### src/rtl/mult_div_pkg.sv
// Shared types and constants for the multicycle multiply/divide unit.
package mult_div_pkg;

  localparam int unsigned MD_WIDTH = 32;
  localparam int unsigned MD_CNT_W = $clog2(MD_WIDTH + 1);

  typedef enum logic [2:0] {
    StIdle,
    StMult,
    StDiv,
    StFix,
    StDzero
  } md_state_e;

endpackage

### src/rtl/booth_mult_core.sv
// One combinational radix-2 Booth step on the {acc, mplr, q_m1} register.
module booth_mult_core
  import mult_div_pkg::*;
#(
  parameter int unsigned WIDTH = MD_WIDTH
) (
  input  logic [WIDTH+1:0] acc,
  input  logic [WIDTH-1:0] mplr,
  input  logic             q_m1,
  input  logic [WIDTH+1:0] mcand,
  output logic [WIDTH+1:0] acc_next,
  output logic [WIDTH-1:0] mplr_next,
  output logic             q_m1_next
);

  logic [WIDTH+1:0] sum;

  always_comb begin
    case ({mplr[0], q_m1})
      2'b01:   sum = acc + mcand;
      2'b10:   sum = acc - mcand;
      default: sum = acc;
    endcase
    acc_next  = {sum[WIDTH+1], sum[WIDTH+1:1]};
    mplr_next = {sum[0], mplr[WIDTH-1:1]};
    q_m1_next = mplr[0];
  end

endmodule

### src/rtl/mult_div_unit.sv
// Multicycle signed multiply (Booth) / divide (restoring) engine with hi/lo result.
// Optional MULTDIV_UNSIGNED_EN adds an is_unsigned input for multu/divu.
module mult_div_unit
  import mult_div_pkg::*;
#(
  parameter int unsigned WIDTH = MD_WIDTH
) (
  input  logic             clk,
  input  logic             reset,
  input  logic             MULT_on,
  input  logic             DIV_on,
`ifdef MULTDIV_UNSIGNED_EN
  input  logic             is_unsigned,
`endif
  input  logic [WIDTH-1:0] op_a,
  input  logic [WIDTH-1:0] op_b,
  output logic [WIDTH-1:0] hi,
  output logic [WIDTH-1:0] lo,
  output logic             busy,
  output logic             done,
  output logic             div_zero
);

  localparam int unsigned CntW = $clog2(WIDTH + 1);

  md_state_e        state_q;
  logic [CntW-1:0]  cnt_q;
  logic [WIDTH+1:0] acc_q, mcand_q;
  logic [WIDTH-1:0] mplr_q;
  logic             qm1_q, is_mult_q, corr_q, qneg_q, rneg_q;

  logic             uns_in;
  logic [WIDTH-1:0] a_mag, b_mag;
  logic [WIDTH:0]   partial;
  logic [WIDTH+1:0] trial;
  logic [WIDTH+1:0] b_acc;
  logic [WIDTH-1:0] b_mplr;
  logic             b_qm1;
  logic             last_step;

`ifdef MULTDIV_UNSIGNED_EN
  assign uns_in = is_unsigned;
`else
  assign uns_in = 1'b0;
`endif

  assign a_mag     = (!uns_in && op_a[WIDTH-1]) ? -op_a : op_a;
  assign b_mag     = (!uns_in && op_b[WIDTH-1]) ? -op_b : op_b;
  // Division reuses acc_q as the partial remainder and mplr_q as dividend/quotient.
  assign partial   = {acc_q[WIDTH-1:0], mplr_q[WIDTH-1]};
  assign trial     = {1'b0, partial} - {2'b00, mcand_q[WIDTH-1:0]};
  assign last_step = (cnt_q == CntW'(WIDTH - 1));

  booth_mult_core #(.WIDTH(WIDTH)) u_booth (
    .acc       (acc_q),
    .mplr      (mplr_q),
    .q_m1      (qm1_q),
    .mcand     (mcand_q),
    .acc_next  (b_acc),
    .mplr_next (b_mplr),
    .q_m1_next (b_qm1)
  );

  always_ff @(posedge clk or posedge reset) begin
    if (reset) begin
      state_q   <= StIdle;
      cnt_q     <= '0;
      acc_q     <= '0;
      mcand_q   <= '0;
      mplr_q    <= '0;
      qm1_q     <= 1'b0;
      is_mult_q <= 1'b0;
      corr_q    <= 1'b0;
      qneg_q    <= 1'b0;
      rneg_q    <= 1'b0;
      hi        <= '0;
      lo        <= '0;
      busy      <= 1'b0;
      done      <= 1'b0;
      div_zero  <= 1'b0;
    end else begin
      done     <= 1'b0;
      div_zero <= 1'b0;
      unique case (state_q)
        StIdle: begin
          cnt_q <= '0;
          if (MULT_on) begin
            acc_q     <= '0;
            mcand_q   <= uns_in ? {2'b00, op_a} : {{2{op_a[WIDTH-1]}}, op_a};
            mplr_q    <= op_b;
            qm1_q     <= 1'b0;
            is_mult_q <= 1'b1;
            // Booth reads the multiplier as signed; unsigned needs +a<<WIDTH when b's MSB is set.
            corr_q    <= uns_in & op_b[WIDTH-1];
            busy      <= 1'b1;
            state_q   <= StMult;
          end else if (DIV_on && op_b != '0) begin
            acc_q     <= '0;
            mcand_q   <= {2'b00, b_mag};
            mplr_q    <= a_mag;
            is_mult_q <= 1'b0;
            qneg_q    <= !uns_in && (op_a[WIDTH-1] ^ op_b[WIDTH-1]);
            rneg_q    <= !uns_in && op_a[WIDTH-1];
            busy      <= 1'b1;
            state_q   <= StDiv;
          end else if (DIV_on) begin
            state_q <= StDzero;
          end
        end
        StMult: begin
          acc_q  <= b_acc;
          mplr_q <= b_mplr;
          qm1_q  <= b_qm1;
          cnt_q  <= cnt_q + CntW'(1);
          if (last_step) state_q <= StFix;
        end
        StDiv: begin
          if (!trial[WIDTH+1]) begin
            acc_q  <= {1'b0, trial[WIDTH:0]};
            mplr_q <= {mplr_q[WIDTH-2:0], 1'b1};
          end else begin
            acc_q  <= {1'b0, partial};
            mplr_q <= {mplr_q[WIDTH-2:0], 1'b0};
          end
          cnt_q <= cnt_q + CntW'(1);
          if (last_step) state_q <= StFix;
        end
        StFix: begin
          if (is_mult_q) begin
            hi <= acc_q[WIDTH-1:0] + (corr_q ? mcand_q[WIDTH-1:0] : '0);
            lo <= mplr_q;
          end else begin
            hi <= rneg_q ? -acc_q[WIDTH-1:0] : acc_q[WIDTH-1:0];
            lo <= qneg_q ? -mplr_q : mplr_q;
          end
          cnt_q   <= '0;
          done    <= 1'b1;
          busy    <= 1'b0;
          state_q <= StIdle;
        end
        StDzero: begin
          div_zero <= 1'b1;
          state_q  <= StIdle;
        end
        default: state_q <= StIdle;
      endcase
    end
  end

endmodule

### config.mk
export PLATFORM = ihp-sg13g2
export DESIGN_NAME = mult_div_unit
export DESIGN_NICKNAME = d
export VERILOG_FILES = /design/src/rtl/mult_div_pkg.sv /design/src/rtl/booth_mult_core.sv /design/src/rtl/mult_div_unit.sv
export SDC_FILE = /design/constraint.sdc
export NUM_CORES = 1
export LEC_CHECK = 0
export BUFFER_PORTS_ARGS = -buffer_cell sg13g2_buf_2
export CAP_MARGIN = 5
export CORE_MARGIN = 24
export CORE_UTILIZATION = 56
export DETAILED_ROUTE_END_ITERATION = 10
export PLACE_DENSITY = 0.87
export SYNTH_ARGS = -nofsm -noshare
export SYNTH_HDL_FRONTEND = slang
export SYNTH_SLANG_ARGS = --single-unit
### constraint.sdc
create_clock -name clk -period 4.9 [get_ports clk]
set_clock_uncertainty 0.1 [all_clocks]
set_input_delay 0.98 -clock clk [delete_from_list [all_inputs] [get_ports clk]]
set_output_delay 0.98 -clock clk [all_outputs]
set_load 0.01 [all_outputs]
==> out/results.ini, run 1 <==
[finish]
final_util=0.6004
multi_input_area_sq_um=17910
drive_above_1_share=0.09165
fill_cells=2763
final_common_cell=o21ai_1
area_growth_syn_to_layout_pct=4.813
final_area_sq_um=31570
stdcell_count=2444
final_cell_mix=298 x o21ai_1, 259 x nand2_1, 227 x nor2_1, 209 x buf_1, 198 x xnor2_1
nNetsFinal=2501
n_antenna_cell=0
seqCellArea_sq_um=8769

[grt]
grt_pass1_wl_mm=108.9
grt_max_degree=17
grt_pass1_vias=15710
antenna_found_initial=0
grt.overflow.total=0
gr-usage-all-layers=0.1165

[floorplanning]
fp.dieArea_sq_um=78350
die_w_microns=279.9
rows=60
initial_utilization=0.5728
fp.dieH_microns=279.9
coreArea_sq_um=52580
io_pins=135
tapCellCount=0

[routing]
drc=0
drt-total-wl_mm=70.66
drtAntennaViolNets=0
num_vias=17030
first_pass_iters=7
routed_via_density=6.968
wl_metal2_mm=33.68
drt-initial-drc-count=1504
dr_wl_metal3_mm=30.51
wl_metal4_mm=6.276
wire_per_inst_microns=28.91

[setup_path]
path_delay_family=simple AND/OR/NAND/NOR gates
crit_path_start_kind=register
worst-setup-path-type=register to register
crit_path_end_kind=register
slowest_delay_ps=590
path_buf_inv=0
path_max_fanout=8
required_ps=5050
timing.rr.start=mcand_q[1]
crit_chain=nor4_2 > nand4_1 > nor4_2 > a21oi_2 > xnor2_1 > a22oi_1 > nand3_1 > and4_1 > nand3_1 > a21o_2 > nand3_1 > nand3_1 > mux2_1 > nand4_1 > xnor2_1 > o21ai_1
cp_common_cell=nand3_1
cp_slowest_cell=nand4_1
crit_arrival_ps=4060
crit_start=mcand_q[1]

[clock_network]
cts.clk_slew.worst_paths_ps=30
ctsResizeCount=0
cts_sinks=179
post-cts-setup-buffers=0
ctsHoldBuffers=0
cts_made_buffers=49
htreeDepth=5
clockBufferDepth=3
ctsRootBufferMaster=buf_8
worstSkewPairLatency_ps=380
tritoncts=built

[power_and_ir_drop]
leakage_nw=1501
fin_total_pwr_mw=10.19
powerDensity_nw_per_um2=322.8
ir_drop_mv=8.057

[logic_synthesis]
avgSynthCellArea_sq_um=12.78
synth_cells=2357
synth_top_area_cell=dfrbpq_1
synth_seq_area_share=0.2912
yosys_warnings=1
synth-main-ff-cell=dfrbpq_1
synth.area.top_cells=dfrbpq_1 29%, xnor2_1 9.5%, o21ai_1 9.0%
synth.distinct_cells=37
synth_top_area_share=0.2912
synth_seq_cells=179
synth_fp_nets=2425
syn_area_sq_um=30120

[sta]
fmax_mhz=255.7
fanout_violations=1
hold_ws_ps=178.2
setup_viol=0
period_minus_slack_ps=3911
worst_pin_slew_ps=571.2
layout_setup_ws_ps=988.9
max_slew_margin=0.7722
slew_violations=0
final.setup.tns_ps=0
hold_viol_final=0
rsz0062_at_grt=no
fin_crit_sh=0.7982

[job]
cap_violations=0

[place]
dp_worst_setup_slack_ps=744.7
port_buffers=134
placed_area_sq_um=29990
hpwl_mm=56.01
place_inst=2382
globalplace.congestion=0.5602

[run_status]
status=complete, but fails checks
violations=fanout limit

[min_path]
worstHoldStart=hi[17]
min_path_type=register to register

area by class of cell:
| type | count | share of cell area |
|---|---|---|
| Multi-Input combinational cell | 1762 | 0.5673 |
| Sequential cell | 179 | 0.2778 |
| Timing Repair Buffer | 352 | 0.08960 |
| Clock buffer | 49 | 0.04765 |
| Inverter | 89 | 0.01540 |
| Clock inverter | 13 | 0.002242 |
state kept, by name, summed over array words and instances (netlist names):
signal     count
qm1_q          1
div_zero       1
is_mult_q      1
qneg_q         1
mcand_q       33
done           1
mplr_q        32
lo            32
acc_q         34
hi            32
busy           1
state_q        3
rneg_q         1
cnt_q          6
worst register-to-register path: cells and delay by family (launching register included):
kind	cells	stage delay [ps]
AND/OR/NAND/NOR	9	2300
AO/OA/AOI/OAI	4	630
XOR/XNOR	2	320
flip-flops	1	240
multiplexers	1	180
final timing paths:
kind | to | slack [ps] | cells after the start
setup / recovery | acc_q[32] | 990 | 16
max in group asynchronous | lo[14] | 2600 | 7
setup reg to reg | acc_q[32] | 990 | 16
min in group asynchronous | hi[26] | 910 | 2
hold / removal | hi[17] | 180 | 2
hold reg to reg | hi[17] | 180 | 2
power breakdown:
part / total [mW] / switching [mW] / internal [mW]
logic: 5.39 / 3.25 / 2.14
clock network: 1.49 / 0.508 / 0.977
registers: 3.32 / 0.459 / 2.86
routing by layer:
| metal | GRT usage | vias to the layer above | share of wire |
|---|---|---|---|
| Metal5 | 0 | - | 0.0026 |
| Metal4 | 0.008104 | 32 | 0.089 |
| Metal3 | 0.1795 | 1112 | 0.43 |
| Metal2 | 0.2906 | 7752 | 0.48 |
| Metal1 | - | 8134 | - |
cells in the mapped netlist, types with 8 or more instances:
| master | instances |
|---|---|
| and3_1 | 8 |
| a21o_1 | 26 |
| buf_1 | 224 |
| or2_1 | 28 |
| nor2_1 | 227 |
| and2_1 | 20 |
| inv_1 | 88 |
| o21ai_1 | 298 |
| nand3b_1 | 12 |
| nand2b_1 | 45 |
| nor2b_1 | 40 |
| and4_1 | 8 |
| or4_1 | 18 |
| or3_1 | 15 |
| dfrbpq_1 | 179 |
| mux2_1 | 29 |
| nand3_1 | 50 |
| nor4_2 | 12 |
| nor3_1 | 60 |
| buf_2 | 54 |
| a22oi_1 | 99 |
| a21oi_1 | 142 |
| xor2_1 | 85 |
| buf_4 | 35 |
| xnor2_1 | 198 |
| a221oi_1 | 24 |
| nand2_1 | 259 |
| nor4_1 | 14 |
| buf_8 | 14 |
| nand4_1 | 26 |
cells by family (layout without fill, tap and decap cells):
kind of cell    count (synthesis)  after routing  share of synthesized area
mux                            29             29                    0.01747
flops                         179            179                     0.2912
xor+xnor                      283            283                     0.1364
buf+inv                       416            503                     0.1142
simple gates                  855            855                     0.2471
compound gates                595            595                     0.1936
Power figures use the tool's default switching activity.
==> inputs of run 2 (changes only) <==
--- a/config.mk
+++ b/config.mk
@@ -10,7 +10,7 @@
 export CORE_MARGIN = 24
 export CORE_UTILIZATION = 56
 export DETAILED_ROUTE_END_ITERATION = 10
-export PLACE_DENSITY = 0.87
+export PLACE_DENSITY = 0.91
 export SYNTH_ARGS = -nofsm -noshare
 export SYNTH_HDL_FRONTEND = slang
 export SYNTH_SLANG_ARGS = --single-unit
==> constraint.sdc (replaced) <==
create_clock -name clk -period 3.2 [get_ports clk]
set_clock_uncertainty 0.1 [all_clocks]
set_input_delay 0.64 -clock clk [delete_from_list [all_inputs] [get_ports clk]]
set_output_delay 0.64 -clock clk [all_outputs]
set_load 0.01 [all_outputs]
==> out/results.ini, run 2 (synthesis results as in run 1) <==
[run_status]
status=complete, but fails checks
violations=fanout limit

[setup_path]
critical_path.endpoint=acc_q[33]
required_ps=3350
path_max_fanout=6
crit_path_start_kind=register
worst-setup-path-type=register to register
crit_path_end_kind=register
crit_arrival_ps=3340
crit_start=mcand_q[0]
timing.rr.start=mcand_q[0]
rrSetupSlack_ps=10
reg2reg_depth=19
worstReg2RegEnd=acc_q[33]

[finish]
area_growth_syn_to_layout_pct=9.681
largest-register=acc_q
final_cell_mix=345 x buf_1, 298 x o21ai_1, 258 x nand2_1, 227 x nor2_1, 198 x xnor2_1
drive_above_1_share=0.1031
fill_cells=2594
n_antenna_cell=0
final_area_sq_um=33030
top_regs=acc_q x34, mcand_q x33
final_common_cell=buf_1
nNetsFinal=2667
largest_reg_flops=34
stdcell_count=2610

[sta]
final.setup.tns_ps=0
hold_viol_final=0
fanout_violations=1
max_slew_margin=0.8098
fmax_mhz=313.9
period_minus_slack_ps=3186
setup_viol=0
rsz0062_at_grt=yes
worst_pin_slew_ps=476.9
slew_violations=0
fin_crit_sh=0.9957

[place]
hpwl_mm=58.57
port_buffers=134
place_inst=2497
placed_area_sq_um=30960
globalplace.congestion=0.5679

[floorplanning]
die_w_microns=279.9
fp.dieH_microns=279.9
tapCellCount=0
fp.dieArea_sq_um=78350
coreArea_sq_um=52580
rows=60
io_pins=135
initial_utilization=0.5728

[grt]
grt_pass1_wl_mm=114.2
grt.overflow.total=0
grt_pass1_vias=16550
antenna_found_initial=0
grt_max_degree=17
gr-usage-all-layers=0.1228

[routing]
routed_via_density=6.961
wire_per_inst_microns=29.34
first_pass_iters=5
drc=0
num_vias=18170
drt-total-wl_mm=76.58
drtAntennaViolNets=0
drt-initial-drc-count=1899

[clock_network]
cts_sinks=179
tritoncts=built
cts.clk_slew.worst_paths_ps=30
worstSkewPairLatency_ps=390
clockBufferDepth=3
cts_made_buffers=49
htreeDepth=5
ctsRootBufferMaster=buf_8

[job]
cap_violations=0

[min_path]
min_path_type=register to register

[power_and_ir_drop]
ir_drop_mv=14.92
leakage_nw=1448
powerDensity_nw_per_um2=498.1
fin_total_pwr_mw=16.45

## run 2: cell count changes in the layout (fill, tap and decap cells not counted), sizes merged
cell / change
buf: +166
## run 2: worst min-delay path by stage
| stage | from | to | slack (ps) | cells after the start |
|---|---|---|---|---|
| 2_1_floorplan | cnt_q[5] | cnt_q[5] | 170 | 2 |
| 3_3_place_gp | hi[19] | hi[19] | 170 | 2 |
| 3_5_place_dp | hi[19] | hi[19] | 170 | 2 |
| 4_1_cts | hi[19] | hi[19] | 180 | 2 |
| 5_1_grt | hi[22] | hi[22] | 190 | 2 |
| 6_report | hi[22] | hi[22] | 180 | 2 |
## run 2: power breakdown
group	switching (mW)	internal, mW
logic	5.33	3.70
clock network	0.794	1.50
registers	0.746	4.38
total	6.87	9.58
## run 2: area by class of cell
cell class                      count  area (sq um)  share of cell area
Sequential cell                   179          8776              0.2657
Clock buffer                       49          1504             0.04553
Timing Repair Buffer              518          4226              0.1279
Clock inverter                     13         70.76            0.002142
Multi-Input combinational cell   1762         17970              0.5440
Inverter                           89         488.1             0.01477
## run 2: metrics by stage
| stage | hold slack (ps) | setup WS [ps] | util |
|---|---|---|---|
| after global routing | 193.1 | -87.90 | 0.6283 |
| after floorplan | 166.1 | 115.5 | - |
| final | 177.5 | 13.77 | 0.6283 |
| after detailed placement | 175.0 | -96.43 | 0.5887 |
| after CTS | 182.6 | 0.06306 | 0.6188 |
| after global placement | 171.7 | 73.90 | 0.5887 |
## run 2: repair_timing
item | in CTS | in global routing
setup buffers | 1 | 50
resized for setup | 0 | 26
gates cloned | 0 | 0
pin swaps | 1 | 46
hold buffers | 0 | 0
setup endpoints to repair | 2 | 27
## run 2: worst max-delay path: stages (launching register included)
cell      delay, ps
dfrbpq_2        220
nor4_2          230
and4_2          310
buf_1           110
a21oi_1          70
nor4_1          220
o21ai_1         110
a221oi_1        150
nand3b_1        160
or3_1           200
a21oi_2         120
a21o_2          140
a22oi_1         110
nand3b_1        190
buf_1           110
nand3_1          40
nand4_1         140
xnor2_1         160
buf_1           100
o21ai_1          80
## run 2: routing by layer
layer / wire length, microns / share of wire / vias up / GRT usage
Metal1: - / - / 8504 / -
Metal2: 36180 / 0.47 / 8287 / 0.3083
Metal3: 31660 / 0.41 / 1328 / 0.1827
Metal4: 8423 / 0.11 / 48 / 0.01455
Metal5: 318 / 0.0042 / - / 0.0003534
==> inputs of run 3 (changes only) <==
--- a/config.mk
+++ b/config.mk
@@ -10,7 +10,7 @@
 export CORE_MARGIN = 24
 export CORE_UTILIZATION = 56
 export DETAILED_ROUTE_END_ITERATION = 10
-export PLACE_DENSITY = 0.91
+export PLACE_DENSITY = 0.87
 export SYNTH_ARGS = -nofsm -noshare
 export SYNTH_HDL_FRONTEND = slang
 export SYNTH_SLANG_ARGS = --single-unit
==> constraint.sdc (replaced) <==
create_clock -name clk -period 3.1 [get_ports clk]
set_clock_uncertainty 0.1 [all_clocks]
set_input_delay 0.62 -clock clk [delete_from_list [all_inputs] [get_ports clk]]
set_output_delay 0.62 -clock clk [all_outputs]
set_load 0.01 [all_outputs]
==> out/results.ini, run 3 (synthesis results as in run 1) <==
[floorplanning]
rows=60
fp.dieH_microns=279.9
initial_utilization=0.5728
fp.dieArea_sq_um=78350
tapCellCount=0
io_pins=135
die_w_microns=279.9
coreArea_sq_um=52580

[clock_network]
cts_sinks=179
cts_made_buffers=49
tritoncts=built
clockBufferDepth=3
ctsRootBufferMaster=buf_8
cts.clk_slew.worst_paths_ps=30
worstSkewPairLatency_ps=380
htreeDepth=5

[grt]
grt_pass1_wl_mm=114.1
antenna_found_initial=0
grt_pass1_vias=16590
gr-usage-all-layers=0.1225
grt.overflow.total=0
grt_max_degree=17

[finish]
fill_cells=2670
final_common_cell=buf_1
n_antenna_cell=0
area_growth_syn_to_layout_pct=9.470
largest_reg_flops=34
final_cell_mix=321 x buf_1, 298 x o21ai_1, 257 x nand2_1, 224 x nor2_1, 198 x xnor2_1
top_regs=acc_q x34, mcand_q x33
drive_above_1_share=0.1108
largest-register=acc_q
final_area_sq_um=32970
nNetsFinal=2648
stdcell_count=2591

[setup_path]
crit_path_end_kind=register
path_max_fanout=5
worst-setup-path-type=register to register
crit_arrival_ps=3170
required_ps=3250
crit_path_start_kind=register

[run_status]
violations=fanout limit
status=complete, but fails checks

[power_and_ir_drop]
powerDensity_nw_per_um2=509.0
ir_drop_mv=16.78
leakage_nw=1438
fin_total_pwr_mw=16.78

[sta]
hold_viol_final=0
slew_violations=0
fin_crit_sh=0.9725
max_slew_margin=0.7829
period_minus_slack_ps=3015
fanout_violations=1
worst_pin_slew_ps=544.3
layout_setup_ws_ps=85.11
final.setup.tns_ps=0
rsz0062_at_grt=yes
fmax_mhz=331.7
setup_viol=0

[place]
port_buffers=134
hpwl_mm=58.63
placed_area_sq_um=30910
dp_worst_setup_slack_ps=-116.3
place_inst=2479
globalplace.congestion=0.5649

[routing]
drtAntennaViolNets=0
drc=0
first_pass_iters=5
num_vias=17940
drt-initial-drc-count=1727
drt-total-wl_mm=74.87
wire_per_inst_microns=28.90
routed_via_density=6.924

[job]
cap_violations=0

[min_path]
min_path_type=register to register

==> run 3: final cells by class <==
cell class | count | area (sq um) | share of cell area
clock buffers | 49 | 1504 | 0.04562
multi-input cells | 1762 | 17980 | 0.5454
flip-flops and latches | 179 | 8791 | 0.2666
repair buffers | 499 | 4133 | 0.1254
clock inverters | 13 | 70.76 | 0.002146
inverters | 89 | 489.9 | 0.01486
==> run 3: final timing paths <==
check                                 from          to  slack (ps)  cells after the start
worst min register to register      hi[19]      hi[19]         180                      2
worst max-delay path            mcand_q[1]   acc_q[17]          90                     20
min in group asynchronous            reset      hi[16]         430                      2
max in group asynchronous            reset  mplr_q[25]        1590                      6
worst max register to register  mcand_q[1]   acc_q[17]          90                     20
worst min-delay path                hi[19]      hi[19]         180                      2
==> run 3: per-layer routing <==
metal,vias to the layer above,GRT usage,part of all wire,routed length [microns]
Metal4,30,0.01549,0.11,8253
Metal2,8288,0.3053,0.47,35210
Metal3,1180,0.1837,0.42,31250
Metal5,-,0,0.0020,149
Metal1,8441,-,-,-
==> run 3: worst max-delay path, stage by stage (launching register included) <==
cell      delay, ps
dfrbpq_2        190
nor4_2          230
buf_2           170
buf_1            90
a21oi_1         160
nor3_1          180
or3_1           160
a21o_1          100
a21oi_1          60
o21ai_1         180
buf_1           160
nor4_2           70
o21ai_1         180
buf_1           120
o21ai_1          70
a21o_1          130
a22oi_1         110
mux2_1          200
xnor2_1         100
a22oi_1          90
o21ai_1          50
==> run 3: power by group <==
part	internal (mW)	total [mW]	switching (mW)
clock	1.55	2.37	0.828
sequential	4.53	5.26	0.724
combinational	3.75	9.15	5.40
==> run 3: through the flow <==
stage | util | hold WS, ps
2_1_floorplan | - | 166.1
3_3_place_gp | 0.5878 | 172.3
3_5_place_dp | 0.5878 | 175.5
4_1_cts | 0.6179 | 183.9
5_1_grt | 0.6271 | 194.6
6_report | 0.6271 | 180.5
==> run 3: repair_timing <==
| item | 4_1_cts | 5_1_grt |
|---|---|---|
| setup buffers | 1 | 49 |
| resized for setup | 0 | 35 |
| endpoints found under the setup margin | 3 | 43 |
| pin swaps | 2 | 45 |
| hold buffers | 0 | 0 |
